## src/rtl/acc_0.sv

```systemverilog
`default_nettype none
// ============================================================================
// acc_0 : Sobel edge-detection accelerator over a word-packed greyscale image.
//         Macro ACC_BORDER_CLEAR_EN: border pixels output 0x00 instead of input.
// Rev 1.0
// ============================================================================
module acc_0 #(
  parameter int IMG_W    = 352,
  parameter int IMG_H    = 288,
  parameter int OUT_BASE = IMG_W * IMG_H / 4
) (
  input  logic        clk,
  input  logic        reset,
  output logic [15:0] addr,
  input  logic [31:0] dataR,
  output logic [31:0] dataW,
  output logic        en,
  output logic        we,
  input  logic        start,
  output logic        finish
);

  localparam logic [15:0] c_WW     = 16'(IMG_W / 4);
  localparam logic [15:0] c_LAST_C = 16'(IMG_W / 4 - 1);
  localparam logic [15:0] c_LAST_R = 16'(IMG_H - 1);
  localparam logic [15:0] c_OUT    = 16'(OUT_BASE);

  localparam logic [2:0] c_IDLE  = 3'd0;
  localparam logic [2:0] c_PRIME = 3'd1;
  localparam logic [2:0] c_READ  = 3'd2;
  localparam logic [2:0] c_WRITE = 3'd3;
  localparam logic [2:0] c_NEXT  = 3'd4;
  localparam logic [2:0] c_DONE  = 3'd5;

  logic [2:0]  r_state, w_state_nx;
  logic [2:0]  r_k;
  logic [15:0] r_row, r_col;
  logic [7:0]  r_wl [3];
  logic [31:0] r_wm [3];
  logic [31:0] r_wr [2];
  logic        w_last_c, w_first_r, w_last_r;
  logic [15:0] w_rsel, w_csel, w_addr_nx;
  logic [31:0] w_r2, w_dout, w_dw_nx;
  logic [47:0] w_top, w_mid, w_bot;
  logic        w_en_nx, w_we_nx, w_fin_nx;

  function automatic logic [7:0] f_sobel(input logic [7:0] t0, t1, t2, m0, m2, b0, b1, b2);
    logic [11:0]        xp, xn, yp, yn, ax, ay, s;
    logic signed [11:0] gx, gy;
    xp = {4'd0, t2} + {3'd0, m2, 1'b0} + {4'd0, b2};
    xn = {4'd0, t0} + {3'd0, m0, 1'b0} + {4'd0, b0};
    yp = {4'd0, b0} + {3'd0, b1, 1'b0} + {4'd0, b2};
    yn = {4'd0, t0} + {3'd0, t1, 1'b0} + {4'd0, t2};
    gx = $signed(xp) - $signed(xn);
    gy = $signed(yp) - $signed(yn);
    ax = gx[11] ? 12'(-gx) : 12'(gx);
    ay = gy[11] ? 12'(-gy) : 12'(gy);
    s  = ax + ay;
    return 8'(s >> 3);
  endfunction

  assign w_last_c  = (r_col == c_LAST_C);
  assign w_first_r = (r_row == 16'd0);
  assign w_last_r  = (r_row == c_LAST_R);
  // Column c+1 beyond the right edge contributes a zero word.
  assign w_r2      = w_last_c ? 32'd0 : dataR;

  always_ff @(posedge clk or posedge reset) begin
    if (reset) r_state <= c_IDLE;
    else       r_state <= w_state_nx;
  end

  always_comb begin
    w_state_nx = r_state;
    case (r_state)
      c_IDLE:  if (start) w_state_nx = c_PRIME;
      c_PRIME: if (r_k == 3'd4) w_state_nx = c_READ;
      c_READ:  if (r_k == 3'd3) w_state_nx = c_WRITE;
      c_WRITE: w_state_nx = c_NEXT;
      c_NEXT: begin
        if (w_last_c && w_last_r) w_state_nx = c_DONE;
        else if (w_last_c)        w_state_nx = c_PRIME;
        else                      w_state_nx = c_READ;
      end
      c_DONE:  if (!start) w_state_nx = c_IDLE;
      default: w_state_nx = c_IDLE;
    endcase
  end

  always_comb begin
    w_rsel = r_row;
    if (r_k == 3'd0 && !w_first_r)     w_rsel = r_row - 16'd1;
    else if (r_k == 3'd2 && !w_last_r) w_rsel = r_row + 16'd1;
    w_csel = (r_state == c_PRIME) ? 16'd0 : r_col + 16'd1;
  end

  always_comb begin
    w_en_nx   = 1'b0;
    w_we_nx   = 1'b0;
    w_fin_nx  = 1'b0;
    w_addr_nx = addr;
    w_dw_nx   = dataW;
    case (r_state)
      c_PRIME, c_READ: begin
        if (r_k < 3'd3 && (r_state == c_PRIME || !w_last_c)) begin
          w_en_nx   = 1'b1;
          w_addr_nx = w_rsel * c_WW + w_csel;
        end
      end
      c_WRITE: begin
        w_en_nx   = 1'b1;
        w_we_nx   = 1'b1;
        w_addr_nx = c_OUT + r_row * c_WW + r_col;
        w_dw_nx   = w_dout;
      end
      c_NEXT:  w_fin_nx = w_last_c && w_last_r;
      c_DONE:  w_fin_nx = start;
      default: ;
    endcase
  end

  always_ff @(posedge clk or posedge reset) begin
    if (reset) begin
      en     <= 1'b0;
      we     <= 1'b0;
      finish <= 1'b0;
      addr   <= 16'd0;
      dataW  <= 32'd0;
    end else begin
      en     <= w_en_nx;
      we     <= w_we_nx;
      finish <= w_fin_nx;
      addr   <= w_addr_nx;
      dataW  <= w_dw_nx;
    end
  end

  // Read data lags issue by two cycles: rows r-1, r land at k=2,3; row r+1 at k=4 / WRITE.
  always_ff @(posedge clk or posedge reset) begin
    if (reset) begin
      r_k   <= 3'd0;
      r_row <= 16'd0;
      r_col <= 16'd0;
      for (int i = 0; i < 3; i++) begin
        r_wl[i] <= 8'd0;
        r_wm[i] <= 32'd0;
      end
      for (int i = 0; i < 2; i++) r_wr[i] <= 32'd0;
    end else begin
      r_k <= ((r_state == c_PRIME || r_state == c_READ) && w_state_nx == r_state) ? r_k + 3'd1 : 3'd0;
      case (r_state)
        c_IDLE: begin
          r_row <= 16'd0;
          r_col <= 16'd0;
        end
        c_PRIME: begin
          for (int i = 0; i < 3; i++) r_wl[i] <= 8'd0;
          if (r_k == 3'd2) r_wm[0] <= dataR;
          if (r_k == 3'd3) r_wm[1] <= dataR;
          if (r_k == 3'd4) r_wm[2] <= dataR;
        end
        c_READ: begin
          if (r_k == 3'd2) r_wr[0] <= w_r2;
          if (r_k == 3'd3) r_wr[1] <= w_r2;
        end
        c_WRITE: begin
          for (int i = 0; i < 3; i++) r_wl[i] <= r_wm[i][31:24];
          r_wm[0] <= r_wr[0];
          r_wm[1] <= r_wr[1];
          r_wm[2] <= w_r2;
        end
        c_NEXT: begin
          if (w_last_c) begin
            r_col <= 16'd0;
            r_row <= r_row + 16'd1;
          end else begin
            r_col <= r_col + 16'd1;
          end
        end
        default: ;
      endcase
    end
  end

  assign w_top = {r_wr[0][7:0], r_wm[0], r_wl[0]};
  assign w_mid = {r_wr[1][7:0], r_wm[1], r_wl[1]};
  assign w_bot = {w_r2[7:0],    r_wm[2], r_wl[2]};

  always_comb begin
    w_dout = 32'd0;
    for (int j = 0; j < 4; j++) begin
      if (w_first_r || w_last_r || (j == 0 && r_col == 16'd0) || (j == 3 && w_last_c)) begin
`ifdef ACC_BORDER_CLEAR_EN
        w_dout[8*j +: 8] = 8'h00;
`else
        w_dout[8*j +: 8] = w_mid[8*(j+1) +: 8];
`endif
      end else begin
        w_dout[8*j +: 8] = f_sobel(w_top[8*j +: 8], w_top[8*(j+1) +: 8], w_top[8*(j+2) +: 8],
                                   w_mid[8*j +: 8], w_mid[8*(j+2) +: 8],
                                   w_bot[8*j +: 8], w_bot[8*(j+1) +: 8], w_bot[8*(j+2) +: 8]);
      end
    end
  end

endmodule
`default_nettype wire

```

## config.mk

```make
export PLATFORM = ihp-sg13g2
export DESIGN_NAME = acc_0
export DESIGN_NICKNAME = d
export VERILOG_FILES = /design/src/rtl/acc_0.sv
export SDC_FILE = /design/constraint.sdc
export NUM_CORES = 2
export LEC_CHECK = 0
export BUFFER_PORTS_ARGS = -buffer_cell sg13g2_buf_2
export CORE_AREA = 35 35 407 410
export DETAILED_ROUTE_END_ITERATION = 8
export DIE_AREA = 0 0 442 445
export PLACE_DENSITY = 0.66
export SLEW_MARGIN = 20
export SYNTH_ARGS = -nofsm -noshare
export SYNTH_HDL_FRONTEND = slang
export SYNTH_SLANG_ARGS = --single-unit
```

## constraint.sdc

```tcl
create_clock -name clk -period 12.11 [get_ports clk]
set_input_delay 2.422 -clock clk [delete_from_list [all_inputs] [get_ports clk]]
set_output_delay 2.422 -clock clk [all_outputs]
set_load 0.01 [all_outputs]
```

# ---- Yosys cells after proc, flatten, opt, wreduce, memory -nomap -nowiden
# Cells that the tools add are included.
dict set report word_totals {
  reg_bits 273
  inputBits 35
  out_inout_bits 51
  elab_cells 158
}
dict set report classes {
  add_sub_neg 55
  mul 2
  n_lt_le_gt_ge 1
  n_eq_ne 16
  n_mux 39
  reduce_logical 28
}
# operator n
set ops {}
lappend ops {{$pmux W96 S2} 1}
lappend ops {{$add A10 B8 Y11} 14}
lappend ops {{$add A8 B9 Y10} 14}
lappend ops {{$mux W32} 4}
lappend ops {{$mux W16} 6}
lappend ops {{$pmux W16 S2} 3}
lappend ops {{$sub A11 B11 Y12} 8}
lappend ops {{$mux W11} 8}
lappend ops {{$neg A11 Y11} 8}
lappend ops {{$pmux W24 S2} 1}
lappend ops {{$add A11 B11 Y11} 4}
lappend ops {{$add A16 B1 Y16 const B} 2}
lappend ops {{$add A16 B16 Y16} 2}
lappend ops {{$logic_not A16 Y1} 2}
lappend ops {{$mul A16 B4 Y13 const B} 2}
lappend ops {{$mux W8} 4}
lappend ops {{$mux W3} 6}
lappend ops {{$pmux W3 S6} 1}
lappend ops {{$add A15 B16 Y16 const A} 1}
lappend ops {{$eq A16 B7 Y1 const B} 1}
lappend ops {{$eq A16 B9 Y1 const B} 1}
lappend ops {{$sub A16 B1 Y16 const B} 1}
lappend ops {{$reduce_and A2 Y1} 7}
lappend ops {{$eq A3 B2 Y1 const B} 4}
lappend ops {{other kinds (15)} 36}

# ---- Depth between registers and ports, before layout
dict set report depth {
  word_depth 9
  mapped_depth 34
  mapped_depth_nobuf 24
}

# ---- Least setup slack after synthesis
# Ideal clock, no wire load.
dict set report synth_timing {
  kind {input port to flip-flop}
  startpoint {in dataR[4]}
  endpoint {reg dataW[29]}
  setup_ps 118
  t_arrival_ps 5335
  required_ps 11992
  path_slack_ps 6657
  path_stages 28
  n_path_buf 5
  cell_sequence {buf_1 -> o21ai_1 -> mux2_1 -> a22oi_1 -> xnor2_1 -> xnor2_1 -> a21oi_1 -> or2_1 -> a221oi_1 -> buf_1 -> a21o_1 -> a22oi_1 -> a221oi_1 -> buf_1 -> buf_2 -> xor2_1 -> nor2_1 -> nor3_1 -> o21ai_1 -> buf_2 -> a22oi_1 -> nor3_2 -> o21ai_1 -> o21ai_1 -> a21oi_2 -> xnor2_1 -> o21ai_1 -> mux2_1}
}
dict set report synth_between {
  elab_chain_cells 7
  elab_cells_between_ends 11
  cone_classes {add/sub: 7; mux: 4}
}
# item line
set synth_lines {}
lappend synth_lines {{start, declared} 15} ;# input logic [31:0] dataR,
lappend synth_lines {{$mux W32 (*)} 66} ;# assign w_r2 = w_last_c ? 32'd0 : dataR;
lappend synth_lines {{$add A10 B8 Y11, on equally long branches} {50, 52}}
lappend synth_lines {{$sub A11 B11 Y12, on equally long branches} {54, 55}}
lappend synth_lines {{$neg A11 Y11, on equally long branches} {56, 57}}
lappend synth_lines {{$mux W11, on equally long branches} {56, 57}}
lappend synth_lines {{$add A11 B11 Y11 (*)} 58} ;# s = ax + ay;
lappend synth_lines {{$mux W8 (*)} 192} ;# if (w_first_r || w_last_r || (j == 0 && r_col == 16'd0) || (j == 3 && w_last_c)) begin
lappend synth_lines {{end signal, assigned} 134} ;# dataW <= w_dw_nx;
lappend synth_lines {{end, declared} 16} ;# output logic [31:0] dataW,
# Mark *: on every way between the ends. The rest lies on a longest branch, timed or not.
# A chain may end at the register's enable or synchronous reset.

# ---- Final worst setup path
dict set report layout_timing {
  startpoint {in dataR[0]}
  endpoint {reg dataW[29]}
}
# The elaborated chain is that of the path after synthesis.

==> run summary <==
The number of fill cells in the layout is 8703. The wire-length estimate of the detail-placed layout is between 100 and 150 mm. The final total negative setup slack came out at 0 ns.

The global-route wire length before repair is ~240 mm. Setup repair after global routing left no endpoint under its margin. The run finished with clean final reports. Setup slack on the critical path of the routed design comes to 6.249 ns. TritonCTS built the clock tree.

The worst path needs 5.861 ns of the cycle, external delays included. The worst setup path is captured at a flip-flop. The warning count from the yosys run is 1. Cells with a size suffix above 1 make up 3.127% of the layout. The number of buffers inserted by port buffering came out at 85. The post-layout net count came out at 5115. Dividing the synthesized area by the synthesized cell count gives 11.72 um^2.

The count of mapped cells out of synthesis is 5260. The critical path is of the primary input to flip-flop type. The number of nets in the synthesized netlist is 5295. The die is 445 um tall. The highest clock rate came out at roughly 170 MHz. The wire length reported by the detailed router is 158.7 mm.

The max-slew violation total from the final report came out at 0. Once placement completed, the tool counted placed cells totaling 5034. Summing the sequential cell areas from Yosys gives 21.69% of the chip area. Counting stages on the worst path, the most repeated cell is sg13g2_o21ai_1. In this run, post-CTS repair resized a total of 0 instances.

The H-tree depth is 3. The later-pin clock latency in the skew report is 0.30 ns. The worst supply voltage drop on vdd came out at between 0.007 and 0.008 V.

The clock sink total came out at 273. The first-pass detailed-route iteration total is 5. The number of antenna diodes in the final layout is 0. The netlist area before placement came out at 61660 um^2. The leakage power of the design is ~5000 nW. The count of hold-fix buffers inserted at cts is 0. The overall overflow remaining after global route came out at 0. The arrival time of the worst setup path is between 6 and 7 ns. The total internal power came out at ~3.1 mW. Of the total power, combinational logic draws 59.4%. The buffer count from post-CTS setup fixing came out at 0. The die covers just under 200000 um^2. Of the total power, the share spent switching nets is 42.32%. The setup skew after layout is about 0.018 ns. The buffer levels on the longest clock path is 3. The initial antenna violation count is 1. In this run the power density over the cells is 86.84 nW/um^2. The path class of the tightest hold or removal check is flip-flop to flip-flop. Traced cell by cell, the critical path runs through buf_2 > buf_1 > nand3_1 > nor2_1 > and2_1 > inv_1 > a221oi_1 > o21ai_1 > a221oi_1 > or4_1 > or4_1 > nand3_1 > and4_1 > nor4_2 > xnor2_1 > o21ai_1 > a22oi_1 > nor3_2 > o21ai_1 > o21ai_1 > a21oi_2 > xnor2_1 > o21ai_1 > mux2_1. The count of cells in the finished layout, fillers not included, comes to 5085. The number of different library cells in the post-synthesis netlist is 40. The detailed router finished its first iteration with approximately 2600 violations. The core box area is 137600 um^2.

Synthesis inferred 273 register bits. The number of hold-slack violations in the final timing report is 0. The master of the slowest instance on the critical path is sg13g2_a221oi_1.

Headroom to the max-slew limit came out at 73.55%. The final RePlAce weighted congestion came out at 0.5445. Once the floorplan was initialized, standard cells occupied 44.80% of the core.

The data required time of the critical path came out at 12.27 ns. The net switching power is between 2 and 2.5 mW. The final critical-path share of the clock period is 48.39%. The final setup violation count came out at 0. For this block, wires on Metal2 add up to 77.82 mm. The width of the die came out at 442 um. The transition time at the pin with the least slew margin came out at 0.6631 ns. The worst setup path is launched from a primary input. The wire length on Metal4 is 11.54 mm. The number of nets with antenna violations after detailed routing came out at 0. The cell row count came out at 98. The largest stage delay on the critical path came out at between 0.3 and 0.4 ns.

In the routed design, unresolved DRC markers number 0. Across every metal layer, demand over resource in global routing totals approximately a tenth. The routed layout has 35437 vias.

The highest net fanout along the worst path is 8. The clock buffer count from CTS is 44. The tightest hold path in the finished design has a slack of 0.2776 ns. In this run the count of I/O pins placed on the die edge is 86. The clock slew at the register clock pins of the worst setup and hold paths came out at 0.02 ns.

The number of tap cells inserted is 0. The clock network is responsible for 17.1% of the overall power. OpenSTA, run right after detailed placement, puts the worst setup slack at 6.040 ns.

The average routed wire per standard cell is 31.21 um. The clock root buffer is sg13g2_buf_16. Entering global routing, the biggest net connects 9 pins.

The number of max-fanout violations in the final report is 0. The area growth from synthesis to layout came out at 0.4031%. The Metal3 layer wire length in the routed design is 69.14 mm. The ratio of routed vias to standard cells came out at roughly 7.0. Of the total power, registers draw 23.5%. The total of max-cap violations is 0. The number of global-route vias before repair came out at 32501.
cells in the final DEF (no fill, tap or decap):
cell / synthesis / final
sg13g2_nor3_1: 123 / 123
sg13g2_buf_2: 81 / 85
sg13g2_a221oi_1: 116 / 116
sg13g2_o21ai_1: 624 / 624
sg13g2_a22oi_1: 116 / 116
sg13g2_or4_1: 15 / 15
sg13g2_nor2_1: 498 / 498
sg13g2_nor2_2: 4 / 4
sg13g2_a21oi_2: 7 / 7
sg13g2_mux2_1: 78 / 78
sg13g2_a21oi_1: 439 / 439
sg13g2_or2_2: 1 / 1
sg13g2_nor2b_2: 1 / 1
sg13g2_nand3_1: 134 / 134
sg13g2_nand2_1: 592 / 592
sg13g2_nor3_2: 4 / 4
sg13g2_nor4_1: 33 / 33
sg13g2_buf_1: 522 / 328
sg13g2_or2_1: 75 / 75
sg13g2_and3_1: 34 / 34
sg13g2_nand4_1: 34 / 34
sg13g2_xor2_1: 140 / 140
sg13g2_xnor2_1: 550 / 550
sg13g2_and2_1: 122 / 122
sg13g2_nand2_2: 1 / 1
sg13g2_and3_2: 2 / 2
sg13g2_inv_1: 233 / 234
sg13g2_mux4_1: 1 / 1
sg13g2_nand3b_1: 15 / 15
sg13g2_a21o_1: 132 / 132
sg13g2_buf_16: 1 / 50
sg13g2_and4_1: 14 / 14
sg13g2_or3_1: 23 / 23
sg13g2_nand2b_1: 89 / 89
sg13g2_nand2b_2: 1 / 1
sg13g2_dfrbpq_1: 273 / 273
sg13g2_nor4_2: 3 / 3
sg13g2_nor2b_1: 94 / 94
per-layer routing:
layer,vias to the layer above,GRT usage (%),share of wire [%]
Metal5,-,0,0.12
Metal1,17339,-,-
Metal3,1488,16.00,44
Metal2,16585,24.81,49
Metal4,25,0.5652,7.3
worst paths after layout:
check | to | slack (ns) | startpoint | cells after the start
worst max-delay path | dataW[29] | 6.25 | dataR[0] | 24
worst min-delay path | r_wm[54] | 0.28 | r_wr[22] | 2
worst max register to register | dataW[14] | 6.47 | r_wm[84] | 25
worst min register to register | r_wm[54] | 0.28 | r_wr[22] | 2
max in group asynchronous | r_wm[10] | 8.17 | reset | 7
min in group asynchronous | r_k[0] | 2.58 | reset | 2
sequential cells by signal, summed over array words and instances, names as in the netlist:
signal,flops
r_wm,96
r_wr,64
dataW,32
r_wl,24
addr,16
r_col,16
r_row,16
r_k,3
r_state,3
en,1
finish,1
we,1
power by group through the flow:
stage / clock (mW) / combinational [mW] / sequential, mW
after floorplan: 0 / 2.59 / 1.26
after global placement: 0 / 3.10 / 1.27
after detailed placement: 0 / 3.13 / 1.27
after CTS: 0.919 / 3.16 / 1.26
after global routing: 0.957 / 3.50 / 1.27
final: 0.921 / 3.19 / 1.26
area by class of cell:
class	count	area [um^2]	area share (%)
Timing Repair Buffer	413	3152	5.091
Inverter	233	1268	2.049
Clock buffer	50	2268	3.664
Sequential cell	273	13370	21.60
Clock inverter	1	5.443	0.008793
Multi-Input combinational cell	4115	41840	67.59
cell families after synthesis:
kind of cell              Yosys count  share of synthesized area [%]
buffers and inverters             872                          10.45
and+or+nand+nor                  1912                          25.96
muxes                              79                          2.357
xor gates and xnor gates          690                          16.24
DFF                               273                          21.69
AOI/OAI and AO/OA                1434                          23.30
synthesized netlist by cell type:
library cell / count / area, um^2
sg13g2_a21o_1: 132 / 1677
sg13g2_a21oi_1: 439 / 3983
sg13g2_a21oi_2: 7 / 101.6
sg13g2_a221oi_1: 116 / 1684
sg13g2_a22oi_1: 116 / 1258
sg13g2_and2_1: 122 / 1107
sg13g2_and3_1: 34 / 431.8
sg13g2_and3_2: 2 / 25.40
sg13g2_and4_1: 14 / 203.2
sg13g2_buf_1: 522 / 3788
sg13g2_buf_16: 1 / 45.36
sg13g2_buf_2: 81 / 734.8
sg13g2_buf_4: 24 / 348.4
sg13g2_buf_8: 11 / 259.5
sg13g2_dfrbpq_1: 273 / 13370
sg13g2_inv_1: 233 / 1268
sg13g2_mux2_1: 78 / 1415
sg13g2_mux4_1: 1 / 38.10
sg13g2_nand2_1: 592 / 4296
sg13g2_nand2_2: 1 / 10.89
sg13g2_nand2b_1: 89 / 807.4
sg13g2_nand2b_2: 1 / 14.52
sg13g2_nand3_1: 134 / 1216
sg13g2_nand3b_1: 15 / 190.5
sg13g2_nand4_1: 34 / 370.1
sg13g2_nor2_1: 498 / 3614
sg13g2_nor2_2: 4 / 43.55
sg13g2_nor2b_1: 94 / 852.8
sg13g2_nor2b_2: 1 / 12.70
sg13g2_nor3_1: 123 / 1116
sg13g2_nor3_2: 4 / 65.32
sg13g2_nor4_1: 33 / 359.3
sg13g2_nor4_2: 3 / 65.32
sg13g2_o21ai_1: 624 / 5661
sg13g2_or2_1: 75 / 680.4
sg13g2_or2_2: 1 / 10.89
sg13g2_or3_1: 23 / 292.1
sg13g2_or4_1: 15 / 217.7
sg13g2_xnor2_1: 550 / 7983
sg13g2_xor2_1: 140 / 2032
worst max-delay path, delay by kind of cell:
| family | cells | cell delay [ns] |
|---|---|---|
| simple gates | 9 | 1.38 |
| buf+inv | 3 | 0.28 |
| compound gates | 9 | 1.56 |
| xor+xnor | 2 | 0.29 |
| mux | 1 | 0.11 |
through the flow:
| stage | cell area [um^2] | power (mW) | utilization [%] |
|---|---|---|---|
| 2_1_floorplan | 61660 | 3.858 | - |
| 3_3_place_gp | 59630 | 4.366 | 43.33 |
| 3_5_place_dp | 59630 | 4.403 | 43.33 |
| 4_1_cts | 61910 | 5.337 | 44.98 |
| 5_1_grt | 61910 | 5.722 | 44.98 |
| 6_report | 61910 | 5.376 | 44.98 |
No activity file was read; power rests on OpenSTA's default activity.
